`src/rtl/spart_bus_ctrl.sv`:
```
// Processor-side serial port controller: bus register decode, baud divisor,
// TX/RX baud enable generation, received-byte buffering and TX load sequencing.
module spart_bus_ctrl #(
   parameter int DIV_W     = 16,
   parameter int RESET_DIV = 5208
) (
   input  logic       clk,
   input  logic       reset,
   input  logic       iocs,
   input  logic       iorw,
   input  logic [1:0] ioaddr,
   input  logic [7:0] wdata,
   output logic [7:0] rdata,
   output logic       rda_o,
   output logic       tbr_o,
   input  logic       rxd,
   input  logic [7:0] rx_byte,
   input  logic       rx_rda,
   output logic       rx_baud_en,
   output logic [7:0] tx_data,
   output logic       tx_load,
   input  logic       tx_ready,
   output logic       tx_baud_en
);

   localparam logic [1:0] ADDR_DATA   = 2'b00;
   localparam logic [1:0] ADDR_STATUS = 2'b01;
   localparam logic [1:0] ADDR_DB_LO  = 2'b10;
   localparam logic [1:0] ADDR_DB_HI  = 2'b11;

   localparam logic [DIV_W-1:0] DIV_ZERO  = {DIV_W{1'b0}};
   localparam logic [DIV_W-1:0] DIV_ONE   = DIV_W'(1);
   localparam logic [DIV_W-1:0] DIV_TWO   = DIV_W'(2);
   localparam logic [DIV_W:0]   EXT_ZERO  = {(DIV_W+1){1'b0}};
   localparam logic [DIV_W:0]   EXT_ONE   = (DIV_W+1)'(1);

   typedef enum logic [1:0] {
      RX_IDLE = 2'b00,
      RX_RUN  = 2'b01,
      RX_STOP = 2'b10
   } rx_state_t;

   rx_state_t         r_rx_state, w_rx_state_nxt;
   logic [DIV_W-1:0]  r_div;
   logic [DIV_W-1:0]  w_d;
   logic [DIV_W:0]    w_d_ext;
   logic [15:0]       w_div16;
   logic [15:0]       w_div16_wr;
   logic [DIV_W-1:0]  r_tx_cnt;
   logic [DIV_W:0]    r_rx_cnt, w_rx_cnt_nxt;
   logic [3:0]        r_ticks, w_ticks_nxt;
   logic              r_rx_rda_prev;
   logic              r_rda;
   logic              r_rx_ovr;
   logic              r_tx_ovr;
   logic              r_load_pending;
   logic              r_tx_load;
   logic [7:0]        r_hold;
   logic [7:0]        r_rdata;
   logic [7:0]        r_tx_data;
   logic [7:0]        w_rd_mux;
   logic              w_rd;
   logic              w_wr;
   logic              w_cap;
   logic              w_rd_data;
   logic              w_rd_status;
   logic              w_wr_data;
   logic              w_tx_accept;

   assign w_rd        = iocs & iorw;
   assign w_wr        = iocs & ~iorw;
   assign w_cap       = rx_rda & ~r_rx_rda_prev;
   assign w_rd_data   = w_rd & (ioaddr == ADDR_DATA);
   assign w_rd_status = w_rd & (ioaddr == ADDR_STATUS);
   assign w_wr_data   = w_wr & (ioaddr == ADDR_DATA);
   assign w_tx_accept = w_wr_data & tbr_o;

   assign tbr_o      = tx_ready & ~r_load_pending;
   assign rda_o      = r_rda;
   assign rdata      = r_rdata;
   assign tx_data    = r_tx_data;
   assign tx_load    = r_tx_load;
   assign tx_baud_en = (r_tx_cnt == DIV_ZERO);
   assign rx_baud_en = (r_rx_state == RX_RUN) && (r_rx_cnt == EXT_ZERO);

   // Effective divisor never below 2 so the counters always have a reload gap.
   always_comb begin
      w_d     = (r_div < DIV_TWO) ? DIV_TWO : r_div;
      w_d_ext = {1'b0, w_d};
   end

   // Divisor zero-extended to 16 bits for byte-wise read and write.
   always_comb begin
      w_div16                = 16'd0;
      w_div16[DIV_W-1:0]     = r_div;
      w_div16_wr             = w_div16;
      if (w_wr && (ioaddr == ADDR_DB_LO)) begin
         w_div16_wr[7:0]     = wdata;
      end else if (w_wr && (ioaddr == ADDR_DB_HI)) begin
         w_div16_wr[15:8]    = wdata;
      end else begin
         w_div16_wr          = w_div16;
      end
   end

   // Read-data mux.
   always_comb begin
      w_rd_mux = 8'h00;
      case (ioaddr)
         ADDR_DATA:   w_rd_mux = r_hold;
         ADDR_STATUS: w_rd_mux = {4'b0000, r_tx_ovr, r_rx_ovr, tbr_o, r_rda};
         ADDR_DB_LO:  w_rd_mux = w_div16[7:0];
         ADDR_DB_HI:  w_rd_mux = w_div16[15:8];
         default:     w_rd_mux = 8'h00;
      endcase
   end

   // Free-running TX bit-tick counter.
   always_ff @(posedge clk) begin
      if (reset) begin
         r_tx_cnt <= DIV_W'(RESET_DIV - 1);
      end else if (r_tx_cnt == DIV_ZERO) begin
         r_tx_cnt <= w_d - DIV_ONE;
      end else begin
         r_tx_cnt <= r_tx_cnt - DIV_ONE;
      end
   end

   // RX FSM state register.
   always_ff @(posedge clk) begin
      if (reset) begin
         r_rx_state <= RX_IDLE;
         r_rx_cnt   <= EXT_ZERO;
         r_ticks    <= 4'd0;
      end else begin
         r_rx_state <= w_rx_state_nxt;
         r_rx_cnt   <= w_rx_cnt_nxt;
         r_ticks    <= w_ticks_nxt;
      end
   end

   // RX FSM: first tick lands mid-bit 1.5 periods after the start edge, then 8 data + stop.
   always_comb begin
      w_rx_state_nxt = r_rx_state;
      w_rx_cnt_nxt   = r_rx_cnt;
      w_ticks_nxt    = r_ticks;
      case (r_rx_state)
         RX_IDLE: begin
            if (!rxd) begin
               w_rx_cnt_nxt   = w_d_ext + (w_d_ext >> 1) - EXT_ONE;
               w_ticks_nxt    = 4'd0;
               w_rx_state_nxt = RX_RUN;
            end else begin
               w_rx_state_nxt = RX_IDLE;
            end
         end
         RX_RUN: begin
            if (r_rx_cnt == EXT_ZERO) begin
               w_rx_cnt_nxt = w_d_ext - EXT_ONE;
               w_ticks_nxt  = r_ticks + 4'd1;
               if (r_ticks == 4'd8) begin
                  w_rx_state_nxt = RX_STOP;
               end else begin
                  w_rx_state_nxt = RX_RUN;
               end
            end else begin
               w_rx_cnt_nxt = r_rx_cnt - EXT_ONE;
            end
         end
         RX_STOP: begin
            if (rxd) begin
               w_rx_state_nxt = RX_IDLE;
            end else begin
               w_rx_state_nxt = RX_STOP;
            end
         end
         default: begin
            w_rx_state_nxt = RX_IDLE;
         end
      endcase
   end

   // Bus registers, RX capture, sticky overrun flags and TX load sequencing.
   always_ff @(posedge clk) begin
      if (reset) begin
         r_div          <= DIV_W'(RESET_DIV);
         r_rx_rda_prev  <= 1'b0;
         r_hold         <= 8'h00;
         r_rda          <= 1'b0;
         r_rx_ovr       <= 1'b0;
         r_tx_ovr       <= 1'b0;
         r_load_pending <= 1'b0;
         r_tx_load      <= 1'b0;
         r_tx_data      <= 8'h00;
         r_rdata        <= 8'h00;
      end else begin
         r_div         <= w_div16_wr[DIV_W-1:0];
         r_rx_rda_prev <= rx_rda;
         r_tx_load     <= w_tx_accept;
         if (w_cap) begin
            r_hold <= rx_byte;
         end
         if (w_cap) begin
            r_rda <= 1'b1;
         end else if (w_rd_data) begin
            r_rda <= 1'b0;
         end
         // A byte arriving while the CPU drains the old one is not an overrun.
         if (w_cap && r_rda && !w_rd_data) begin
            r_rx_ovr <= 1'b1;
         end else if (w_rd_status) begin
            r_rx_ovr <= 1'b0;
         end
         if (w_wr_data && !tbr_o) begin
            r_tx_ovr <= 1'b1;
         end else if (w_rd_status) begin
            r_tx_ovr <= 1'b0;
         end
         if (w_tx_accept) begin
            r_load_pending <= 1'b1;
            r_tx_data      <= wdata;
         end else if (!tx_ready) begin
            r_load_pending <= 1'b0;
         end
         if (w_rd) begin
            r_rdata <= w_rd_mux;
         end
      end
   end

endmodule

```
`config.mk`:
```
export PLATFORM = asap7
export DESIGN_NAME = spart_bus_ctrl
export DESIGN_NICKNAME = d
export VERILOG_FILES = /design/src/rtl/spart_bus_ctrl.sv
export SDC_FILE = /design/constraint.sdc
export NUM_CORES = 1
export LEC_CHECK = 0
export ABC_AREA = 1
export ABC_CLOCK_PERIOD_IN_PS = 380
export BUFFER_PORTS_ARGS = -buffer_cell BUFx4_ASAP7_75t_R
export CAP_MARGIN = 20
export CORE_MARGIN = 2
export CORE_UTILIZATION = 40
export CORNER = BC
export CTS_CLUSTER_DIAMETER = 5
export DETAILED_ROUTE_END_ITERATION = 10
export GPL_TIMING_DRIVEN = 0
export PLACE_DENSITY = 0.68
export SYNTH_ARGS = -nofsm -noshare
export SYNTH_HDL_FRONTEND = slang
export SYNTH_SLANG_ARGS = --single-unit
```
`constraint.sdc`:
```
# times in ps, capacitances in fF
create_clock -name clk -period 380 [get_ports clk]
set_clock_uncertainty 20 [all_clocks]
set_input_delay 38 -clock clk [delete_from_list [all_inputs] [get_ports clk]]
set_output_delay 38 -clock clk [all_outputs]
set_load 1 [all_outputs]
```
**Word level (Yosys, flattened, before mapping)**

Cells that the tools add are included.

- Logic and storage cells: 84
- Register bits after elaboration: 85
- Input port bits: 25
- Output and inout bits: 21

- $add $sub $neg: 7
- Mux-type cells: 21
- Eq/ne operators: 9
- Bitwise gates (word level): 12
- $lt $le $gt $ge: 1
- Reduce and logical (&&, ||, !) cells: 19

Operators with widths:

| cell | number |
|---|---|
| $mux 17 | 2 |
| $pmux 17 s2 | 1 |
| $sub 17x1->17 const B | 2 |
| $mux 16 | 2 |
| $pmux 8 s4 | 1 |
| $sub 16x1->16 const B | 2 |
| $add 16x15->17 | 1 |
| $logic_not 17->1 | 1 |
| $sub 16x1->17 const B | 1 |
| $logic_not 16->1 | 1 |
| $lt 16x2->1 const B | 1 |
| $and 1x1->1 | 8 |
| $mux 1 | 8 |
| $mux 4 | 2 |
| $pmux 4 s2 | 1 |
| $reduce_bool 2->1 | 4 |
| $eq 2x2->1 const B | 3 |
| $logic_and 1x1->1 | 6 |
| $mux 2 | 3 |
| $pmux 2 s3 | 1 |
| $add 4x1->4 const B | 1 |
| $eq 2x1->1 const B | 2 |
| $eq 4x4->1 const B | 1 |
| $logic_not 2->1 | 2 |
| other kinds (6) | 12 |

**Depth between registers and ports, before layout**

Gate-level depths: netlist of run 1.

- Depth in word-level cells: 6
- Gate-level depth with buffers: 17

**Worst setup path before layout of run 1**

OpenSTA, ideal clock, no wires.

- Path type: flip-flop to flip-flop
- From: register r_div[10]
- To: register r_rx_cnt[15]
- Arrival time: 284.6 ps
- Slack: 60.3 ps
- Cell stages (with the launch flop): 17
- Data required time: 344.9 ps
- Path through: DFFHQNx1 NAND2x1 NOR2x1 NAND3x1 OAI21x1 OAI21x1 FAx1 INVx1 NAND2x1 NAND2x1 AO21x1 AOI21x1 NOR2x1 NOR2x1 AOI21x1 OAI21x1 AOI21x1

- Cells in the longest elaborated chain, start to end: 6
- Elaborated cells between the ends (all ways): 8
- Classes of those cells: add/sub (3); order compare (1); mux (4)

Ends and longest elaborated chain:

| element | line | text |
|---|---|---|
| from (decl) | 44 | `logic [DIV_W-1:0] r_div;` |
| from (signal assigned) | 186 | `r_div <= DIV_W'(RESET_DIV);` |
| from (signal assigned) | 197 | `r_div <= w_div16_wr[DIV_W-1:0];` |
| $lt 16x2->1 | 88 | `w_d = (r_div < DIV_TWO) ? DIV_TWO : r_div;` |
| $mux 16 * | 88 |  |
| $add 16x15->17 | 150 | `w_rx_cnt_nxt = w_d_ext + (w_d_ext >> 1) - EXT_ONE;` |
| $sub 17x1->17 | 150 |  |
| $mux 17 | 149 | `if (!rxd) begin` |
| $pmux 17 s2 * | 147 | `case (r_rx_state)` |
| to (signal assigned) | 137 | `r_rx_cnt <= w_rx_cnt_nxt;` |
| to (decl) | 50 | `logic [DIV_W:0] r_rx_cnt, w_rx_cnt_nxt;` |

Every way passes the cells marked *; elsewhere a longest branch is shown, timed or not. The select of a mux whose other input is x is not followed.
A chain may end at the register's enable or synchronous reset.

**Final worst setup path of run 1**

- From: register r_div[12]
- To: register r_rx_cnt[16]

The elaborated chain is that of the path after synthesis.

==> results of run 1 <==
-- power breakdown --
part	internal, mW	switching [mW]	total, mW
Combinational	0.132	0.179	0.311
Clock	0.125	0.135	0.260
Sequential	0.358	0.0148	0.373
-- path summary, 6_finish.rpt --
check / slack (ps) / end / depth (start not counted) / startpoint
setup / recovery: 24 / r_rx_cnt[16] / 15 / r_div[12]
setup reg to reg: 24 / r_rx_cnt[16] / 15 / r_div[12]
hold / removal: 2 / r_div[8] / 3 / wdata[0]
hold reg to reg: 17 / r_hold[0] / 1 / r_hold[0]
-- per-stage QoR --
step                      setup slack [ps]  power, mW  cells  hold slack, ps
after floorplan                       60.3      0.644    784            14.8
after global placement                31.7      0.688    937            16.1
after detailed placement              30.4      0.689    937            16.2
after CTS                             27.0      0.945    988           0.148
after global routing                  10.9      0.970    990           0.769
final                                 23.7      0.944    990            2.24
-- cells in the mapped netlist (4+ instances only) --
cell type,instances,area [µm²]
INVx1,142,6.21
DFFHQNx1,85,24.8
OA21x2,80,8.16
AO21x1,65,5.69
NAND2x1,64,5.60
AOI21x1,60,7.00
NOR2x1,57,4.99
OAI21x1,47,5.48
AND2x2,33,2.89
AND3x1,20,1.75
BUFx2,17,1.24
OA211x2,14,1.63
NAND3x1,12,1.92
NAND2x2,11,1.60
XOR2x2,9,1.44
BUFx6f,8,1.17
NOR2x2,8,1.17
AND4x1,6,0.612
AO221x1,5,0.729
OR4x1,4,0.408
-- routing by layer --
metal,vias to the layer above,part of all wire (%)
M6,0,0
M5,0,1.3
M3,270,49
M4,34,8.8
M7,-,0
M2,3624,41
M1,2741,-
-- state kept, by name, indices dropped and copies added, names as in the netlist --
name,count
r_rx_cnt,17
rda_o,1
r_load_pending,1
r_tx_ovr,1
tx_load,1
r_rx_state,2
rdata,8
r_rx_rda_prev,1
r_div,16
tx_data,8
r_rx_ovr,1
r_ticks,4
r_hold,8
r_tx_cnt,16
-- cell families after synthesis --
family | share of synthesized area, %
DFF | 27.6
adders and majority gates | 0.227
AOI/OAI and AO/OA | 33.7
xor gates and xnor gates | 2.53
buffers and inverters | 10.3
and+or+nand+nor | 25.7
-- what timing repair did --
item                                   CTS  global route
hold buffers                            35             2
gates resized for setup                  0             0
endpoints found under the hold margin   27             2
setup buffers                            0             0
-- worst max-delay path, cell delays in order (launching register included) --
cell	delay [ps]
DFFHQNx1	58
NAND2x2	18
INVx1	16
NAND3x1	17
OAI21x1	17
OAI21x1	25
FAx1	27
INVx1	13
NAND2x1	10
NAND2x1	9
AO21x1	26
AOI21x1	20
NOR2x1	12
NOR2x1	16
OR3x1	25
AOI21x1	8
-- area by class of cell --
cell class | instances | area (µm²)
Fill cell | 1139 | 115
Multi-Input combinational cell | 526 | 55.8
Sequential cell | 85 | 24.8
Timing Repair Buffer | 82 | 7.29
Inverter | 146 | 6.49
Tap cell | 108 | 3.15
Buffer | 27 | 2.78
Clock buffer | 12 | 1.71
Clock inverter | 4 | 0.423
==> summary.md, run 1 <==
| Metric | Value |
|---|---|
| Arrival time at the worst endpoint | 374 ps |
| Chip width | 19.0 µm |
| Vias | 6669 |
| Max_slew headroom | 77.0% |
| Register area share after synthesis | 27.6% |
| Dpl cell area | 97.6 µm² |
| Core Util, Final | between 40% and 50% |
| Pwr Density | 9220 nW/µm² |
| Final Setup Violations | 0 |
| CP Class | flip-flop to flip-flop |
| Max H-tree Level | 3 |
| # diodes | 0 |
| DRT M2 WL | 819 µm |
| Fin nets | 903 |
| CTS Sinks | 85 |
| Fin. max-slew vios | 0 |
| Post-synthesis register bit count | 85 |
| Routed M4 length | 175 µm |
| P_leak | 67.3 nW |
| Yosys cell types | 42 |
| Core Footprint | 217 µm² |
| Yosys warnings | 1 |
| Tot GR Track Use | 6.61% |
| Most common cell after layout, fill and taps aside | INVx1 |
| Num CTS Buffers | 9 |
| # IOs | 46 |
| Routed WL | 1990 µm |
| # rows | 54 |
| Die height | approximately 19 µm |
| M2 GRT Util | between 10% and 20% |
| RD Place Congestion | 0.574 |
| CTS Buffer Depth | 2 |
| CP Launch Type | flip-flop |
| CTS tree | done |
| Setup crit end kind | flip-flop |
| Design area | 102 µm² |
| Via/cell ratio | 6.74 |
| Most Crowded Layer GR | M2 |
| M3 WL post-DR | 973 µm |
| Hpwl dp | 1550 µm |
| Synth-to-layout area growth | 14.0% |
| Die Area | around 360 µm² |
| Maximum VDD drop | 2.58 mV |
| Worst Tran Pin Value | 73.5 ps |
| RSZ-0062 raised after global routing | false |
| Largest net degree at the start of global routing | 16 |
| Clk slew on worst S/H paths | between 20 and 25 ps |
| DRC Markers | 0 |
| PortBufs | 45 |
| Number of global-route vias before repair | 6017 |
| Max cap viols | 0 |
| Top FF cell, synth | DFFHQNx1 |
| Worst min path class | primary input to flip-flop |
| CTS root buf | BUFx4 |
| Routed len/inst | between 2 and 2.5 µm |
| Fmax | 2.81 GHz |
| Critical Path RT | 398 ps |
| Initial drt markers | 116 |
| Final Hold Vio Count | 0 |
| M4 GRT Util | 2.45% |
| Routing usage on M3 | between 10% and 20% |
| Period utilisation layout | 93.8% |
| First-pass GRT wire length | 3080 µm |
| Post-DRT Antenna Nets | 0 |
| Skew-Pair Late Insertion Delay | 51 ps |
| Starting Density | 41.3% |
| Cells after Synth | 784 |
| Mapped Nets | 810 |
| Grt ovf | 0 |
| Syn Area/Cell | between 0.1 and 0.15 µm² |
| Post-layout minimum cycle time | roughly 360 ps |
| Status | finished clean |
| Initial DRT Pass Iterations | 3 |
| CP max FO | 6 |
| Synth async-reset ratio | 0% |
| Setup TNS | 0 ps |
| Share of cells above drive strength 1 | 33.7% |
| Mapped cell area | 89.8 µm² |
| Most frequent cells in the layout | INVx1 (142), DFFHQNx1 (85), OA21x2 (80) |
No activity file was read; power rests on OpenSTA's default activity.
==> inputs of run 2 (changes only) <==
==> constraint.sdc (replaced) <==
# times in ps, capacitances in fF
create_clock -name clk -period 380 [get_ports clk]
set_clock_uncertainty 20 [all_clocks]
set_input_delay 19 -clock clk [delete_from_list [all_inputs] [get_ports clk]]
set_output_delay 19 -clock clk [all_outputs]
set_load 1 [all_outputs]
==> run 2 against run 1 <==
Effect of this change:
- sequential cell count is the same
- worst hold slack gained 0.34 ps
- highest routed layer unchanged
- first-iteration DRC count shrank 6.9%
==> summary.md, run 2 (synthesis results as in run 1) <==
| Metric | Value |
|---|---|
| Non-Filler Instances | 1026 |
| Pwr Density | 9070 nW/µm² |
| Die Area | 360 µm² |
| CP max FO | 6 |
| Routed WL | 2040 µm |
| Synth-to-layout area growth | 16.9% |
| Fin nets | 939 |
| Most common cell after layout, fill and taps aside | INVx1 |
| Max H-tree Level | 3 |
| Chip width | 19.0 µm |
| Final Hold Vio Count | 0 |
| DRC Markers | 0 |
| # diodes | 0 |
| Die height | about 19 µm |
| Core Footprint | ~220 µm² |
| Skew-Pair Late Insertion Delay | ~50 ps |
| Arrival time at the worst endpoint | 374 ps |
| RD Place Congestion | 0.574 |
| Number of flip-flops in the largest register | 17 |
| Max stage delay on crit path | roughly 58 ps |
| CTS Buffer Depth | 2 |
| Critical Path RT | 398 ps |
| Status | finished clean |
| Number of global-route vias before repair | 6249 |
| Tot GR Track Use | 6.77% |
| Maximum VDD drop | 2.63 mV |
| Hold path depth | 5 |
| Most frequent cells in the layout | INVx1 (142), BUFx2 (90), DFFHQNx1 (85) |
| Reg with most FFs | r_rx_cnt |
| # hold bufs at CTS | 73 |
| Initial drt markers | 108 |
| Routed len/inst | 1.99 µm |
| CTS tree | done |
| Final Setup Violations | 0 |
| CP Class | flip-flop to flip-flop |
| # IOs | 46 |
| Critical-path top delay cell | DFFHQNx1 |
| Largest net degree at the start of global routing | 16 |
| Setup crit end kind | flip-flop |
| Worst path bufs/invs | 2 |
| RSZ-0062 raised after global routing | false |
| CTS Sinks | 85 |
| Worst min path class | primary input to flip-flop |
| P_leak | 69.1 nW |
| Stages on worst setup path | 15 |
| Post-DRT Antenna Nets | 0 |
| # placed instances | roughly 940 |
| Fin. max-slew vios | 0 |
| Top flop regs | r_rx_cnt: 17 flops, r_div: 16 flops, r_tx_cnt: 16 flops |
| CTS resizes | 0 |
| Grt ovf | 0 |
| Post-layout minimum cycle time | 356 ps |
| Fmax | 2.81 GHz |
| First-pass GRT wire length | 3160 µm |
| Initial DRT Pass Iterations | 4 |
| Share of cells above drive strength 1 | 36.3% |
| Max cap viols | 0 |
| Clk slew on worst S/H paths | 23 ps |
| CTS root buf | BUFx4 |
| Setup TNS | 0 ps |
| Starting Density | between 40% and 50% |
| CP Launch Type | flip-flop |
| Postcts setup bufs | 0 |
| Num CTS Buffers | 9 |
| # rows | 54 |
| PortBufs | 45 |
| Via/cell ratio | between 6 and 7 |
| Crit-path cells | NAND2x2, INVx1, NAND3x1, OAI21x1, OAI21x1, FAx1, INVx1, NAND2x1, NAND2x1, AO21x1, AOI21x1, NOR2x1, NOR2x1, OR3x1, AOI21x1 |
| Period utilisation layout | a little over nine tenths |
| Hpwl dp | roughly 1600 µm |
| Worst Tran Pin Value | 75.3 ps |
| R2R depth | 15 |
| Vias | 6834 |
| Max_slew headroom | 76.5% |
| Critical path's top delay family | simple AND/OR/NAND/NOR gates |
-- run 2: changes by cell type in the layout (fill, tap and decap cells not counted), sizes merged --
cell,change
BUF,+36
-- run 2: metal layers --
layer | GRT usage (%) | vias to the layer above | wire length, µm
M1 | - | 2813 | -
M2 | 15.0 | 3724 | 839
M3 | 14.1 | 266 | 1000
M4 | 2.50 | 31 | 175
M5 | 1.19 | 0 | 26
M6 | 0 | 0 | 0
M7 | 0 | - | 0
-- run 2: stage by stage --
step	total power, mW	utilization [%]	instance area, µm²	hold slack [ps]	setup WS [ps]
CTS	0.953	48.3	105	0.482	27.0
finish	0.953	48.3	105	2.57	23.6
detailed placement	0.689	44.9	97.6	16.2	30.4
global placement	0.688	44.9	97.6	16.1	31.7
global route	0.978	48.3	105	1.35	10.9
floorplan	0.644	-	89.8	-0.996	60.3
-- run 2: cell type report --
| type | instances | area [µm²] |
|---|---|---|
| buffer | 27 | 2.78 |
| clock buffer | 12 | 1.71 |
| clock inverter | 4 | 0.423 |
| fill | 1147 | 112 |
| inverter | 146 | 6.49 |
| multi-input combinational | 526 | 55.8 |
| sequential | 85 | 24.8 |
| tap | 108 | 3.15 |
| timing repair buffer | 118 | 9.91 |
-- run 2: worst min-delay path: stages --
cell    delay (ps)
BUFx2           11
BUFx4           17
BUFx2           13
OA21x2          15
BUFx2           12
-- run 2: path summary, 6_finish.rpt --
path,slack (ps),to,from
max reg2reg,24,r_rx_cnt[16],r_div[12]
min reg2reg,25,r_rx_cnt[16],r_rx_cnt[16]
max,24,r_rx_cnt[16],r_div[12]
min,3,r_hold[7],rx_byte[7]
-- run 2: power by group --
group	switching [mW]	internal, mW
Sequential	0.0148	0.358
Clock	0.136	0.125
Combinational	0.182	0.138
Total	0.332	0.621
==> inputs of run 3 (changes only) <==
--- a/config.mk
+++ b/config.mk
@@ -9,13 +9,15 @@
 export ABC_CLOCK_PERIOD_IN_PS = 380
 export BUFFER_PORTS_ARGS = -buffer_cell BUFx4_ASAP7_75t_R
 export CAP_MARGIN = 20
+export CELL_PAD_IN_SITES_DETAIL_PLACEMENT = 0
+export CELL_PAD_IN_SITES_GLOBAL_PLACEMENT = 1
 export CORE_MARGIN = 2
 export CORE_UTILIZATION = 40
 export CORNER = BC
 export CTS_CLUSTER_DIAMETER = 5
 export DETAILED_ROUTE_END_ITERATION = 10
 export GPL_TIMING_DRIVEN = 0
-export PLACE_DENSITY = 0.68
+export PLACE_DENSITY = 0.8
 export SYNTH_ARGS = -nofsm -noshare
 export SYNTH_HDL_FRONTEND = slang
 export SYNTH_SLANG_ARGS = --single-unit
==> run 3 against run 2 <==
Effect of this change:
- sequential share of layout area fell by 0.078 points
- sequential cell count unchanged
- cell count about the same
- final area is 0.33% higher
- sequential power barely moved
- combinational power hardly changed
- die area is the same
- wire length increased by 0.59%
- total power is 2.7% higher
- clock-buffer cell count is the same
- worst setup slack gained 7.7 ps
- first-iteration DRC count is 23% lower
==> summary.md, run 3 (synthesis results as in run 1) <==
| Metric | Value |
|---|---|
| Hold path depth | 5 |
| Post-layout minimum cycle time | 349 ps |
| First-pass GRT wire length | about 3200 µm |
| Initial drt markers | 83 |
| Chip width | 19.0 µm |
| Reg with most FFs | r_rx_cnt |
| Power Total | 0.979 mW |
| Number of flip-flops in the largest register | 17 |
| Hpwl dp | 1590 µm |
| Via/cell ratio | 6.67 |
| Synth-to-layout area growth | 17.3% |
| # placed instances | 937 |
| P_sw | ~0.33 mW |
| Sequential power share | a little under two fifths |
| Max cap viols | 0 |
| Setup crit end kind | flip-flop |
| Most common cell after layout, fill and taps aside | INVx1 |
| Clk slew on worst S/H paths | about 21 ps |
| Initial DRT Pass Iterations | 4 |
| CTS Sinks | 85 |
| Arrival time at the worst endpoint | 367 ps |
| Fmax | 2.87 GHz |
| # IOs | 46 |
| Num CTS Buffers | 9 |
| CTS root buf | BUFx4 |
| Hold Slack | approximately 3.4 ps |
| Routed WL | 2060 µm |
| Clock network fraction of design power | 29.2% |
| Starting Density | 41.3% |
| R2R depth | 15 |
| PortBufs | 45 |
| Setup TNS | 0 ps |
| PnR worst setup slack | 31.3 ps |
| CTS tree | done |
| Final Setup Violations | 0 |
| DRC Markers | 0 |
| Int Power | between 0.6 and 0.7 mW |
| Tot GR Track Use | 6.90% |
| Worst Tran Pin Value | 77.4 ps |
| CP Class | flip-flop to flip-flop |
| CP Launch Type | flip-flop |
| CP max FO | 6 |
| Pre-CTS setup slack | ~33 ps |
| Core Util, Final | 48.5% |
| CTS Buffer Depth | 2 |
| Critical Path RT | ~400 ps |
| Max_slew headroom | 75.8% |
| Final Hold Vio Count | 0 |
| Switching Share | 33.8% |
| RSZ-0062 raised after global routing | false |
| Routed len/inst | around 2.0 µm |
| Vias | between 6000 and 7000 |
| Non-Filler Instances | 1027 |
| Most frequent cells in the layout | INVx1 (142), BUFx2 (91), DFFHQNx1 (85) |
| Die Area | approximately 360 µm² |
| Comb power frac | 32.7% |
| Post-DRT Antenna Nets | 0 |
| Design area | approximately 110 µm² |
| Skew-Pair Late Insertion Delay | 51 ps |
| Fin. max-slew vios | 0 |
| Top flop regs | r_rx_cnt: 17 flops, r_div: 16 flops, r_tx_cnt: 16 flops |
| Worst min path class | primary input to flip-flop |
| Die height | 19.0 µm |
| P_leak | 69.5 nW |
| Period utilisation layout | 91.8% |
| Core Footprint | 217 µm² |
| Number of global-route vias before repair | 6130 |
| Pwr Density | 9290 nW/µm² |
| Dpl cell area | around 98 µm² |
| Maximum VDD drop | around 4.2 mV |
| Share of cells above drive strength 1 | 36.3% |
| # rows | 54 |
| Largest net degree at the start of global routing | 16 |
| Status | finished clean |
| Max H-tree Level | 3 |
| Grt ovf | 0 |
| Layout fillers | 1130 |
| Fin nets | 940 |
| # diodes | 0 |
| RD Place Congestion | 0.573 |
run 3: cell count changes in the layout (fill, tap and decap cells not counted), sizes merged:
| cell | change |
|---|---|
| BUF | +1 |
run 3: routing by layer:
| metal | vias to the layer above | part of all wire (%) | wire [µm] | GRT usage, % |
|---|---|---|---|---|
| M7 | - | 0 | 0 | 0 |
| M5 | 0 | 1.3 | 27 | 1.20 |
| M4 | 26 | 8.9 | 183 | 2.35 |
| M6 | 0 | 0 | 0 | 0 |
| M2 | 3719 | 41 | 836 | 15.5 |
| M1 | 2814 | - | - | - |
| M3 | 289 | 49 | 1010 | 14.3 |
run 3: power groups by stage:
stage	Combinational (mW)	Clock (mW)	Sequential [mW]
after CTS	0.320	0.289	0.373
after global routing	0.335	0.297	0.374
after detailed placement	0.303	0	0.386
after floorplan	0.260	0	0.385
after global placement	0.303	0	0.386
final	0.320	0.286	0.373
run 3: cell type report:
type	instances	area, µm²	share of cell area (%)
multi-input cells	526	55.8	52.9
flip-flops and latches	85	24.8	23.5
clock inverters	4	0.379	0.360
clock buffers	12	2.03	1.92
well taps	108	3.15	2.99
repair buffers	119	9.99	9.48
plain buffers	27	2.78	2.64
inverters	146	6.49	6.16
run 3: final timing paths:
path                start            to  slack (ps)
max             r_div[10]  r_rx_cnt[16]          31
max reg2reg     r_div[10]  r_rx_cnt[16]          31
min reg2reg  r_rx_cnt[16]  r_rx_cnt[16]          25
min            rx_byte[7]     r_hold[7]           3
run 3: what timing repair did:
action | 4_1_cts | 5_1_grt
gates resized for setup | 0 | 0
hold buffers | 73 | 1
endpoints found under the hold margin | 53 | 1
setup buffers | 0 | 0
run 3: worst max-delay path, stage by stage, from the launching register on:
cell and delay, ps:
DFFHQNx1 55, NAND2x1 26, NOR2x1 15, NAND3x1 13, OAI21x1 17, OAI21x1 23
FAx1 26, INVx1 13, NAND2x1 10, NAND2x1 9, AO21x1 26, AOI21x1 19
NOR2x1 12, NOR2x1 15, OR3x1 25, AOI21x1 8
